--- src/rtl/imem_boot_loader_pkg.sv ---
// Shared types and frame constants for the instruction-memory boot loader.
// Imported by the loader top and its word assembler.
package imem_boot_loader_pkg;

    typedef enum logic [2:0] {
        IDLE,
        LEN0,
        LEN1,
        DATA,
        CSUM,
        DONE,
        ERR
    } state_t;

    localparam int LEN_BYTES  = 2;
    localparam int WORD_BYTES = 4;
    localparam int LEN_W      = 8 * LEN_BYTES;

endpackage

--- src/rtl/imem_boot_loader_word_assembler.sv ---
// Collects four little-endian bytes into one 32-bit word.
// word_valid pulses the cycle after the fourth byte is shifted in.
module imem_word_assembler
    import imem_boot_loader_pkg::*;
(
    input  logic        clk,
    input  logic        rst,
    input  logic        i_clr,
    input  logic        i_shift,
    input  logic [7:0]  i_byte,
    output logic        o_last,
    output logic        o_word_valid,
    output logic [31:0] o_word
);

    logic [1:0]  r_idx;
    logic [23:0] r_part;
    logic        r_valid;
    logic [31:0] r_word;

    assign o_last       = i_shift && (r_idx == 2'(WORD_BYTES - 1));
    assign o_word_valid = r_valid;
    assign o_word       = r_word;

    always_ff @(posedge clk) begin
        if (rst) begin
            r_idx   <= 2'd0;
            r_part  <= 24'd0;
            r_valid <= 1'b0;
            r_word  <= 32'd0;
        end else if (i_clr) begin
            r_idx   <= 2'd0;
            r_part  <= 24'd0;
            r_valid <= 1'b0;
        end else begin
            r_valid <= o_last;
            if (o_last) begin
                r_word <= {i_byte, r_part};
                r_idx  <= 2'd0;
            end else if (i_shift) begin
                case (r_idx)
                    2'd0:    r_part[7:0]   <= i_byte;
                    2'd1:    r_part[15:8]  <= i_byte;
                    default: r_part[23:16] <= i_byte;
                endcase
                r_idx <= r_idx + 2'd1;
            end
        end
    end

endmodule

--- src/rtl/imem_boot_loader.sv ---
// Byte-stream boot loader: writes a length-prefixed, XOR-checked image
// into instruction memory and holds the core in reset until it verifies.
module imem_boot_loader
    import imem_boot_loader_pkg::*;
#(
    parameter int ADDR_W    = 8,
    parameter int BASE_ADDR = 0
) (
    input  logic              clk,
    input  logic              rst,
    input  logic              start,
    input  logic              byte_valid,
    input  logic [7:0]        byte_data,
    output logic              byte_ready,
    output logic              imem_we,
    output logic [ADDR_W-1:0] imem_addr,
    output logic [31:0]       imem_wdata,
    output logic              cpu_hold,
    output logic              done,
    output logic              error
);

    localparam logic [31:0] MAX_N = 32'(1) << ADDR_W;

    state_t             r_state;
    state_t             w_next;
    logic [LEN_W-1:0]   r_len;
    logic [LEN_W-1:0]   r_widx;
    logic [7:0]         r_csum;
    logic [ADDR_W-1:0]  r_addr;

    logic               w_xfer;
    logic               w_arm;
    logic               w_shift;
    logic               w_last;
    logic [LEN_W-1:0]   w_len;
    logic [LEN_W-1:0]   w_widx_nx;

    assign w_xfer    = byte_valid && byte_ready;
    assign w_arm     = start && (r_state inside {IDLE, DONE, ERR});
    assign w_shift   = w_xfer && (r_state == DATA);
    assign w_len     = {byte_data, r_len[7:0]};
    assign w_widx_nx = r_widx + LEN_W'(1);
    assign imem_addr = r_addr;

    imem_word_assembler u_asm (
        .clk          (clk),
        .rst          (rst),
        .i_clr        (w_arm),
        .i_shift      (w_shift),
        .i_byte       (byte_data),
        .o_last       (w_last),
        .o_word_valid (imem_we),
        .o_word       (imem_wdata)
    );

    always_ff @(posedge clk) begin
        if (rst) r_state <= IDLE;
        else     r_state <= w_next;
    end

    always_comb begin
        w_next = r_state;
        unique case (r_state)
            IDLE, DONE, ERR: if (start) w_next = LEN0;
            LEN0: if (w_xfer) w_next = LEN1;
            LEN1: begin
                if (w_xfer) begin
                    if ({{(32-LEN_W){1'b0}}, w_len} > MAX_N) w_next = ERR;
                    else if (w_len == '0)                     w_next = CSUM;
                    else                                      w_next = DATA;
                end
            end
            DATA: if (w_last && (w_widx_nx == r_len)) w_next = CSUM;
            CSUM: if (w_xfer) w_next = (byte_data == r_csum) ? DONE : ERR;
            default: w_next = IDLE;
        endcase
    end

    always_comb begin
        byte_ready = r_state inside {LEN0, LEN1, DATA, CSUM};
        done       = (r_state == DONE);
        error      = (r_state == ERR);
        cpu_hold   = (r_state != DONE);
    end

    // Datapath: length latch, running XOR and the write address of the word in flight
    always_ff @(posedge clk) begin
        if (rst) begin
            r_len  <= '0;
            r_widx <= '0;
            r_csum <= 8'd0;
            r_addr <= ADDR_W'(BASE_ADDR);
        end else if (w_arm) begin
            r_widx <= '0;
            r_csum <= 8'd0;
        end else begin
            if (w_xfer && (r_state == LEN0)) r_len[7:0]       <= byte_data;
            if (w_xfer && (r_state == LEN1)) r_len[LEN_W-1:8] <= byte_data;
            if (w_shift) r_csum <= r_csum ^ byte_data;
            if (w_last) begin
                r_addr <= ADDR_W'(BASE_ADDR) + r_widx[ADDR_W-1:0];
                r_widx <= w_widx_nx;
            end
        end
    end

endmodule

--- config.mk ---
export PLATFORM = ihp-sg13g2
export DESIGN_NAME = imem_boot_loader
export DESIGN_NICKNAME = d
export VERILOG_FILES = /design/src/rtl/imem_boot_loader_pkg.sv /design/src/rtl/imem_boot_loader_word_assembler.sv /design/src/rtl/imem_boot_loader.sv
export SDC_FILE = /design/constraint.sdc
export NUM_CORES = 1
export LEC_CHECK = 0
export BUFFER_PORTS_ARGS = -buffer_cell sg13g2_buf_4
export CAP_MARGIN = 40
export CORE_MARGIN = 20
export CORE_UTILIZATION = 50
export CTS_CLUSTER_DIAMETER = 30
export DETAILED_ROUTE_END_ITERATION = 16
export PLACE_DENSITY = 0.82
export SYNTH_ARGS = -nofsm -noshare
export SYNTH_HDL_FRONTEND = slang
export SYNTH_SLANG_ARGS = --single-unit
--- constraint.sdc ---
create_clock -name clk -period 3.7 [get_ports clk]
set_clock_uncertainty 0.1 [all_clocks]
set_input_delay 0.925 -clock clk [delete_from_list [all_inputs] [get_ports clk]]
set_output_delay 0.925 -clock clk [all_outputs]
set_load 0.01 [all_outputs]
==> flow_summary_export.csv, run 1 <==
group,metric,value,unit
logic_synthesis,ys_seq_area_share,52.5,%
timing,hold_viol_final,0,
pwr,power_density,237,nW/µm²
timing,fanout_violations,1,
timing,tightest_slew,0.358,ns
routing,wirelength,18.1,mm
cells_and_area,nets,816,
pwr,comb_power_share,8.8,%
floorplan,die-height,183,µm
critical_path,worst_setup_path_start_kind,"input port",
cells_and_area,diodes,0,
grt,antenna_found_initial,0,
place,placement.io_buffers,56,
clock_network,clock_latency,0.30,ns
clock_network,tritoncts.num_buffers,17,
grt,routing_usage_on_metal3,11.0,%
routing,drc,0,
logic_synthesis,netlist-cell-type-count,33,
cells_and_area,fin_area,12300,µm²
critical_path,path_class,"input port to flop",
critical_path,timing.rr.start,"r_state[0]",
floorplan,placementRows,37,
logic_synthesis,netlist_area,10300,µm²
clock_network,postCtsSetupRepairBufs,0,
timing,grt_setup_unrepaired,"no",
pwr,power.share.sequential,57.5,%
clock_network,tritoncts,"done",
logic_synthesis,ys.warnings.count,1,
min_path,hold-path-cell-count,2,
clock_network,root_buffer,"buf_8",
routing,wl_per_cell,22.5,µm
critical_path,critical_path_peak_fanout,8,
critical_path,crit_path_frequent_cell,"buf_1",
pwr,power_leakage,0.550,µW
critical_path,critical_path_depth,9,
cells_and_area,flow.area_growth_from_synthesis,19.7,%
clock_network,number_of_gates_resized_after_cts,0,
place,final_replace_weighted_congestion,0.492,
clock_network,htreeDepth,4,
pwr,power.net_switching,516,µW
cells_and_area,drive_gt1_share,10.1,%
cells_and_area,final.fill_count,1031,
pwr,clkPwrFrac,33.7,%
grt,wire_length_of_the_first_global_routing_pass,28.8,mm
grt,groute.layer.metal2.usage,19.3,%
critical_path,r2r.worst_path.cells,10,
pwr,switching_share,17.7,%
timing,f_max,430,MHz
job,max_cap_viol,0,
grt,number_of_global_route_vias_before_repair,4475,
grt,grt.metal4_usage,0.0538,%
routing,antenna_left,0,
timing,drv_slew,0,
critical_path,worstPathArrival,2.40,ns
clock_network,clock-sinks,110,
timing,finalSetupViolations,0,
place,place_hpwl,13.9,mm
floorplan,die_area,33600,µm²
grt,gr-total-overflow,0,
floorplan,tap_cells,0,
floorplan,die_width,183,µm
timing,timing.final.crit_period,2.33,ns
routing,detailroute.via_count,4471,
critical_path,critPathSlowestCell,"nand3_1",
routing,vias_per_cell,5.56,
critical_path,worstPathCellList,"buf_4, nor2b_1, and2_1, nand3_1, buf_1, buf_1, buf_1, nand2_1, a21oi_1",
floorplan,initial_utilization,51.3,%
cells_and_area,mostFrequentLayoutCells,"nand2_1 (187), dfrbpq_1 (110), tiehi (110)",
critical_path,timing.critical_path.buf_inv,4,
place,place_area,11500,µm²
clock_network,clk_path_buf_depth,2,
logic_synthesis,synthesis.area_per_instance,16.2,µm²
routing,detail_route.first_pass.iterations,4,
logic_synthesis,synthesized_instance_count,633,
critical_path,critical_path.startpoint,"byte_valid",
grt,global_route.usage.total,7.33,%
floorplan,design.portCount,57,
critical_path,required,3.78,ns
run_status,failed_checks,"fanout limit",
logic_synthesis,synth.ff_latch_count,110,
grt,largest_net_degree_at_the_start_of_global_routing,17,
pwr,irDropWorstVdd,3620,µV
critical_path,slowest_delay,0.31,ns
critical_path,critPathTopFamily,"simple AND/OR/NAND/NOR gates",
run_status,status,"finished, violations left",
floorplan,core_area,20000,µm²
cells_and_area,most_frequent_standard_cell_in_the_layout_excluding_fill_and_tap_cells,"nand2_1",
critical_path,crit_path_end_kind,"flop",
timing,fin_crit_sh,62.9,%
clock_network,clk_pin_slew,0.03,ns
grt,grt_most_used_layer,"Metal2",
routing,initialDrtViolationCount,316,
min_path,hold_class,"flop to flop",
timing,worst_slew_margin_rel,85.7,%
clock_network,post_cts_hold_buffer_count,0,
min_path,min-delay-start,"u_asm.r_part[14]",
timing,fin_tns_setup,0,ns
pwr,internal-power,2400,µW
[logic make-up after synthesis]
kind of cell / after synthesis / synth area share (%)
flops: 110 / 52.5
other cells: 1 / 0.0707
simple gates: 292 / 22.8
xor+xnor: 50 / 7.07
compound gates: 108 / 9.69
mux: 5 / 0.884
buf+inv: 67 / 7.00
[area by class of cell]
| type | count | area, µm² | area share [%] |
|---|---|---|---|
| clock buffer | 17 | 749 | 6.10 |
| multi-input combinational | 455 | 4150 | 33.8 |
| tie | 110 | 798 | 6.50 |
| inverter | 10 | 54.4 | 0.443 |
| clock inverter | 2 | 10.9 | 0.0886 |
| sequential | 110 | 5390 | 43.9 |
| timing repair buffer | 100 | 1130 | 9.22 |
[worst register-to-register path, stage delays in order, from the launching register on]
cell and delay [ns]:
dfrbpq_1 0.26, inv_1 0.11, nor2_1 0.21, nand2_1 0.17, o21ai_1 0.07, a21o_1 0.23, buf_1 0.16, buf_1 0.16
buf_1 0.19, buf_1 0.19, a21oi_1 0.06
[flip-flops by register name, indices dropped and copies added (netlist names)]
register and flops:
r_state 3, r_csum 8, imem_addr 8, u_asm.r_idx 2, u_asm.o_word_valid 1, u_asm.o_word 32
u_asm.r_part 24, r_len 16, r_widx 16
[power by group through the flow]
stage	logic (µW)	registers, µW	clock network (µW)
2_1_floorplan	199	1680	0
6_report	256	1680	983
5_1_grt	282	1680	1030
3_3_place_gp	239	1690	0
3_5_place_dp	249	1690	0
4_1_cts	251	1680	999
[metrics by stage]
stage	worst slack [ns]	std cells	total power [µW]	hold slack, ns	util (%)
final	1.37	804	2920	0.191	61.4
after global routing	1.28	804	2990	0.198	61.4
after CTS	1.38	804	2930	0.193	61.4
after detailed placement	1.07	785	1940	0.185	57.6
after global placement	1.15	785	1930	0.183	57.6
after floorplan	1.59	742	1880	0.173	-
[metal layers]
| metal | part of all wire [%] | routed length, µm | up-vias |
|---|---|---|---|
| Metal5 | 0 | 0 | - |
| Metal4 | 2.4 | 437 | 0 |
| Metal3 | 42 | 7540 | 96 |
| Metal2 | 56 | 10100 | 2002 |
| Metal1 | - | - | 2373 |
[path summary, 6_finish.rpt]
kind	to	slack, ns
setup / recovery	u_asm.o_word[6]	1.37
hold / removal	u_asm.o_word[14]	0.19
setup reg to reg	u_asm.r_part[2]	1.67
hold reg to reg	u_asm.o_word[14]	0.19
[synth_stat cells, drive strengths merged]
| cell type | n | share of area [%] |
|---|---|---|
| nand2b | 7 | 0.62 |
| nor4 | 9 | 1.1 |
| and2 | 7 | 0.62 |
| inv | 10 | 0.53 |
| nand4 | 6 | 0.64 |
| dfrbpq | 110 | 53 |
| nor2b | 7 | 0.62 |
| xor2 | 29 | 4.1 |
| nand2 | 187 | 13 |
| a21oi | 92 | 8.1 |
| or2 | 3 | 0.28 |
| buf | 57 | 6.5 |
| mux2 | 5 | 0.88 |
| nand3 | 14 | 1.2 |
| a21o | 3 | 0.37 |
| a22oi | 2 | 0.21 |
| nor2 | 39 | 2.9 |
| nor3 | 6 | 0.60 |
| or4 | 3 | 0.42 |
| and4 | 3 | 0.44 |
| nand3b | 1 | 0.12 |
| xnor2 | 21 | 3.0 |
| o21ai | 11 | 0.97 |
| tiehi | 1 | 0.071 |
(Power assumes the default switching activity.)
==> inputs of run 2 (changes only) <==
--- a/config.mk
+++ b/config.mk
@@ -5,13 +5,14 @@
 export SDC_FILE = /design/constraint.sdc
 export NUM_CORES = 1
 export LEC_CHECK = 0
+export ABC_AREA = 1
 export BUFFER_PORTS_ARGS = -buffer_cell sg13g2_buf_4
 export CAP_MARGIN = 40
 export CORE_MARGIN = 20
 export CORE_UTILIZATION = 50
 export CTS_CLUSTER_DIAMETER = 30
 export DETAILED_ROUTE_END_ITERATION = 16
-export PLACE_DENSITY = 0.82
+export PLACE_DENSITY = 0.83
 export SYNTH_ARGS = -nofsm -noshare
 export SYNTH_HDL_FRONTEND = slang
 export SYNTH_SLANG_ARGS = --single-unit
==> constraint.sdc (replaced) <==
create_clock -name clk -period 2.4 [get_ports clk]
set_clock_uncertainty 0.1 [all_clocks]
set_input_delay 0.6 -clock clk [delete_from_list [all_inputs] [get_ports clk]]
set_output_delay 0.6 -clock clk [all_outputs]
set_load 0.01 [all_outputs]
==> flow_summary_export.csv, run 2 <==
group,metric,value,unit
floorplan,die_area,31500,µm²
critical_path,critical_path_peak_fanout,6,
cells_and_area,mostFrequentLayoutCells,"dfrbpq_1 (110), tiehi (110), o21ai_1 (97)",
routing,vias_per_cell,5.66,
routing,drt-metal2-wl,10.1,mm
run_status,status,"finished, violations left",
job,max_cap_viol,0,
grt,number_of_global_route_vias_before_repair,4221,
floorplan,die-height,178,µm
timing,finalSetupViolations,0,
cells_and_area,layout.area.seq,5390,µm²
timing,f_max,464,MHz
timing,fin_tns_setup,0,ns
timing,drv_slew,0,
timing,tightest_slew,0.309,ns
grt,gr-total-overflow,0,
routing,top_signal_layer_used,"Metal4",
routing,wirelength,17.5,mm
logic_synthesis,netlist_area,9460,µm²
floorplan,design.portCount,57,
floorplan,placementRows,35,
pwr,power.net_switching,766,µW
logic_synthesis,synthDominantAreaCellType,"dfrbpq_1",
routing,antenna_left,0,
routing,wl_per_cell,22.3,µm
logic_synthesis,synth_most_common_cell,"dfrbpq_1",
clock_network,root_buffer,"buf_4",
critical_path,timing.critical_path.buf_inv,0,
routing,wl_metal4,586,µm
cells_and_area,drive_gt1_share,11.0,%
place,place_hpwl,13.8,mm
pwr,switching_share,18.9,%
timing,grt_setup_unrepaired,"no",
timing,fanout_violations,1,
routing,drc,0,
place,placement.io_buffers,56,
cells_and_area,diodes,0,
routing,detailroute.via_count,4440,
timing,worst_slew_margin_rel,87.7,%
logic_synthesis,synthesis.area_per_instance,16.0,µm²
critical_path,critPathSlowestCell,"dfrbpq_1",
critical_path,path_class,"flop to flop",
clock_network,tritoncts.num_buffers,17,
logic_synthesis,yosys-top-cells-count,"dfrbpq_1 (110), o21ai_1 (97), a21oi_1 (93), inv_1 (80), nand2_1 (68)",
routing,detail_route.first_pass.iterations,4,
floorplan,die_width,178,µm
pwr,power.share.sequential,64.9,%
routing,initialDrtViolationCount,307,
clock_network,clk_path_buf_depth,2,
cells_and_area,multi_input_comb_area,3340,µm²
grt,global_route.usage.total,7.71,%
logic_synthesis,synth.ff_latch_count,110,
cells_and_area,max_ffs_per_register,32,
clock_network,post_cts_hold_buffer_count,0,
critical_path,worstPathCellList,"nand2_2, nor3_2, nand4_1, nor3_2, nand4_1, nor3_2, nand3_1, nand2_2, nand2_2, nand2_1, nand3_1, nand2_2, nand2_2, nand2_1, nor2b_2",
place,final_replace_weighted_congestion,0.500,
floorplan,core_area,18200,µm²
grt,antenna_found_initial,0,
critical_path,worstPathArrival,2.28,ns
clock_network,clock-sinks,110,
run_status,failed_checks,"fanout limit",
floorplan,initial_utilization,52.1,%
cells_and_area,flow.area_growth_from_synthesis,21.7,%
min_path,hold_class,"flop to flop",
pwr,power_leakage,0.479,µW
pwr,comb_power_share,12.3,%
logic_synthesis,synthesized_instance_count,592,
logic_synthesis,netlist-cell-type-count,25,
clock_network,clock_latency,0.34,ns
clock_network,htreeDepth,4,
cells_and_area,final.fill_count,909,
logic_synthesis,synth_top_area_share,57.0,%
timing,fin_hold_ws,0.190,ns
place,placed_cells_incl_taps,766,
pwr,power_density,351,nW/µm²
timing,fin_crit_sh,89.7,%
grt,wire_length_of_the_first_global_routing_pass,27.7,mm
critical_path,slowest_delay,0.27,ns
logic_synthesis,ys.flop_type,"dfrbpq_1",
pwr,irDropWorstVdd,4050,µV
pwr,clkPwrFrac,22.9,%
cells_and_area,instances_no_fill,785,
logic_synthesis,post_synth_main_area_contributors,"dfrbpq_1 (57%), o21ai_1 (9.3%), a21oi_1 (8.9%), nand2_1 (5.2%), inv_1 (4.6%)",
critical_path,worst_setup_path_start_kind,"flop",
floorplan,tap_cells,0,
timing,timing.final.crit_period,2.15,ns
clock_network,number_of_gates_resized_after_cts,0,
critical_path,crit_path_end_kind,"flop",
critical_path,crit_path_frequent_cell,"nand2_2",
critical_path,critPathTopFamily,"simple AND/OR/NAND/NOR gates",
clock_network,clk_pin_slew,0.04,ns
grt,largest_net_degree_at_the_start_of_global_routing,17,
logic_synthesis,ys.warnings.count,1,
cells_and_area,nets,797,
logic_synthesis,ys_seq_area_share,57.0,%
clock_network,postCtsSetupRepairBufs,0,
pwr,internal-power,3280,µW
critical_path,required,2.53,ns
routing,metal3_layer_wire_length_in_the_routed_design,6.79,mm
clock_network,tritoncts,"done",
timing,hold_viol_final,0,
==> run 2: metal layers <==
| metal | track usage (%) | vias to the layer above |
|---|---|---|
| Metal5 | 0 | - |
| Metal3 | 10.6 | 136 |
| Metal4 | 0.0869 | 0 |
| Metal1 | - | 2317 |
| Metal2 | 21.4 | 1987 |
==> run 2: logic make-up after synthesis <==
group	Yosys count	share of synthesized area [%]
AOI/OAI and AO/OA	192	18.5
and+or+nand+nor	149	13.3
xor gates and xnor gates	23	3.53
buffers and inverters	117	7.63
other	1	0.0767
DFF	110	57.0
==> run 2: through the flow <==
stage	util (%)	power [µW]	worst slack [ns]	cell area, µm²
final	63.4	4050	0.247	11500
after global placement	61.2	3120	0.292	11100
after floorplan	-	2990	0.476	10300
after detailed placement	61.2	3140	0.221	11100
after global routing	63.4	4190	0.0706	11500
after CTS	63.4	4060	0.255	11500
==> run 2: area by class of cell <==
type / count / share of cell area (%)
sequential: 110 / 46.8
clock inverter: 2 / 0.0945
inverter: 82 / 3.91
timing repair buffer: 100 / 9.83
clock buffer: 17 / 3.40
tie: 110 / 6.93
multi-input combinational: 364 / 29.0
==> run 2: power by group through the flow <==
stage	combinational, µW	sequential [µW]	clock [µW]
floorplan	347	2640	0
global placement	468	2650	0
detailed placement	484	2650	0
CTS	487	2620	949
global route	553	2630	1000
finish	497	2630	925
==> run 2: path summary, 6_finish.rpt <==
| kind | slack, ns | cells past startpoint | startpoint | to |
|---|---|---|---|---|
| worst max-delay path | 0.25 | 15 | r_widx[0] | r_state[0] |
| worst min-delay path | 0.19 | 2 | u_asm.r_part[16] | u_asm.o_word[16] |
| worst max register to register | 0.25 | 15 | r_widx[0] | r_state[0] |
| worst min register to register | 0.19 | 2 | u_asm.r_part[16] | u_asm.o_word[16] |
==> run 2: tightest hold or removal path, delay by kind of cell, from the launching register on <==
kind	cells	cell delay, ns
buf+inv	1	0.04
flops	1	0.17
compound gates	1	0.05
==> inputs of run 3 (changes only) <==
--- a/config.mk
+++ b/config.mk
@@ -12,6 +12,7 @@
 export CORE_UTILIZATION = 50
 export CTS_CLUSTER_DIAMETER = 30
 export DETAILED_ROUTE_END_ITERATION = 16
+export GPL_TIMING_DRIVEN = 0
 export PLACE_DENSITY = 0.83
 export SYNTH_ARGS = -nofsm -noshare
 export SYNTH_HDL_FRONTEND = slang
==> flow_summary_export.csv, run 3 (synthesized netlist as in run 2, its figures left out) <==
group,metric,value,unit
critical_path,crit_path_end_kind,"flop",
timing,fin_tns_setup,0,ns
timing,timing.final.crit_period,2.13,ns
place,placement.io_buffers,48,
routing,metal3_layer_wire_length_in_the_routed_design,7.38,mm
routing,wl_per_cell,23.2,µm
clock_network,clk_pin_slew,0.04,ns
floorplan,core_area,18200,µm²
timing,f_max,470,MHz
cells_and_area,flow.area_growth_from_synthesis,22.1,%
grt,grt.metal4_usage,0.0435,%
min_path,hold_end,"u_asm.r_part[9]",
critical_path,worst_setup_path_start_kind,"flop",
clock_network,htreeDepth,4,
pwr,comb_power_share,12.4,%
clock_network,clock_latency,0.34,ns
critical_path,r2r.worst_path.cells,16,
clock_network,root_buffer,"buf_4",
pwr,switching_share,19.0,%
min_path,min-delay-start,"u_asm.r_part[9]",
pwr,power_density,350,nW/µm²
timing,fin_hold_ws,0.197,ns
critical_path,worstPathArrival,2.25,ns
run_status,failed_checks,"fanout limit",
floorplan,die-height,178,µm
clock_network,clock-sinks,110,
floorplan,placementRows,35,
pwr,power.net_switching,769,µW
cells_and_area,diodes,0,
routing,detailroute.via_count,4472,
floorplan,initial_utilization,52.1,%
critical_path,required,2.52,ns
routing,detail_route.first_pass.iterations,4,
timing,fanout_violations,1,
grt,number_of_global_route_vias_before_repair,4483,
grt,wire_length_of_the_first_global_routing_pass,29.4,mm
routing,wl_metal4,688,µm
critical_path,crit_path_frequent_cell,"nand2_2",
grt,global_route.usage.total,8.20,%
routing,initialDrtViolationCount,261,
clock_network,tritoncts.num_buffers,17,
run_status,status,"finished, violations left",
timing,hold_viol_final,0,
timing,tightest_slew,0.294,ns
clock_network,tritoncts,"done",
pwr,internal-power,3280,µW
floorplan,die_area,31500,µm²
min_path,hold-path-cell-count,2,
routing,wirelength,18.5,mm
floorplan,die_width,178,µm
routing,drt-metal2-wl,10.4,mm
grt,groute.layer.metal2.usage,22.6,%
critical_path,timing.rr.start,"r_widx[0]",
floorplan,tap_cells,0,
routing,antenna_left,0,
critical_path,crit-reg2reg-capture,"r_state[0]",
place,place_hpwl,14.5,mm
clock_network,number_of_gates_resized_after_cts,0,
critical_path,slowest_delay,0.23,ns
timing,worst_slew_margin_rel,88.3,%
timing,finalSetupViolations,0,
timing,drv_slew,0,
cells_and_area,max_ffs_per_register,32,
clock_network,clk_path_buf_depth,2,
min_path,hold_class,"flop to flop",
grt,grt_most_used_layer,"Metal2",
critical_path,critical_path_peak_fanout,6,
pwr,irDropWorstVdd,5430,µV
cells_and_area,nets,807,
pwr,power.share.sequential,64.8,%
cells_and_area,drive_gt1_share,10.4,%
place,final_replace_weighted_congestion,0.499,
cells_and_area,mostFrequentLayoutCells,"dfrbpq_1 (110), tiehi (110), o21ai_1 (97)",
critical_path,critPathSlowestCell,"nand4_1",
pwr,clkPwrFrac,22.8,%
job,max_cap_viol,0,
clock_network,postCtsSetupRepairBufs,0,
critical_path,path_class,"flop to flop",
timing,fin_crit_sh,88.6,%
grt,gr-total-overflow,0,
grt,routing_usage_on_metal3,11.5,%
place,place_area,11100,µm²
routing,vias_per_cell,5.63,
cells_and_area,final.fill_count,904,
grt,antenna_found_initial,0,
cells_and_area,fin_area,11600,µm²
critical_path,worst-r2r-setup-slack,0.27,ns
grt,largest_net_degree_at_the_start_of_global_routing,17,
floorplan,design.portCount,57,
clock_network,post_cts_hold_buffer_count,0,
critical_path,worstPathCellList,"buf_8, nand2_2, nor3_2, nand4_1, nor3_2, nand4_1, nor3_2, nand3_1, nand2_2, nand2_2, nand2_1, nand3_1, nand2_2, nand2_2, nand2_1, nor2b_2",
pwr,power_leakage,0.476,µW
timing,grt_setup_unrepaired,"no",
routing,drc,0,
-- run 3: cell count changes in the layout (fill, tap and decap cells not counted) --
cell / change
buf_4: -8
nor2_1: -2
buf_2: +2
nor2_2: +2
buf_8: +1
buf_1: +15
-- run 3: power by group through the flow --
stage | Combinational (µW) | Sequential, µW | Clock [µW]
after global routing | 557 | 2620 | 1000
after CTS | 495 | 2620 | 939
after global placement | 458 | 2650 | 0
after floorplan | 347 | 2640 | 0
after detailed placement | 489 | 2650 | 0
final | 503 | 2620 | 924
-- run 3: per-stage QoR --
stage                     utilization, %  power (µW)  setup WS, ns  instances
after floorplan                        -        2990         0.476        701
after global placement              60.3        3100        0.0476        749
after detailed placement            61.4        3140        -0.203        776
after CTS                           63.6        4060        0.0750        795
after global routing                63.6        4190        0.0228        795
final                               63.6        4050         0.272        795
-- run 3: routing by layer --
| metal | part of all wire (%) | vias up |
|---|---|---|
| Metal4 | 3.7 | 2 |
| Metal1 | - | 2350 |
| Metal2 | 56 | 1994 |
| Metal3 | 40 | 126 |
| Metal5 | 0.12 | - |
-- run 3: worst max path at each step --
stage                      end  cells after the start  slack (ns)        from
finish              r_state[0]                     16        0.27   r_widx[0]
global route        r_state[0]                     15        0.02   r_widx[1]
CTS                 r_widx[11]                     12        0.08  r_state[2]
detailed placement  r_widx[11]                     12       -0.20  byte_valid
global placement     r_widx[2]                     10        0.05  byte_valid
floorplan           r_state[0]                     17        0.48  byte_valid
-- run 3: area by class of cell --
cell class	count	area [µm²]	area share, %
tie	110	798	6.91
buffer	35	272	2.35
clock buffer	17	392	3.39
multi-input combinational	364	3350	29.0
timing repair buffer	75	894	7.74
sequential	110	5390	46.6
clock inverter	2	10.9	0.0942
inverter	82	450	3.89
-- run 3: critical path: cells and delay by family, from the launching register on --
kind	cells	cell delay (ns)
flip-flops	1	0.19
buffers and inverters	1	0.09
AND/OR/NAND/NOR	15	1.61
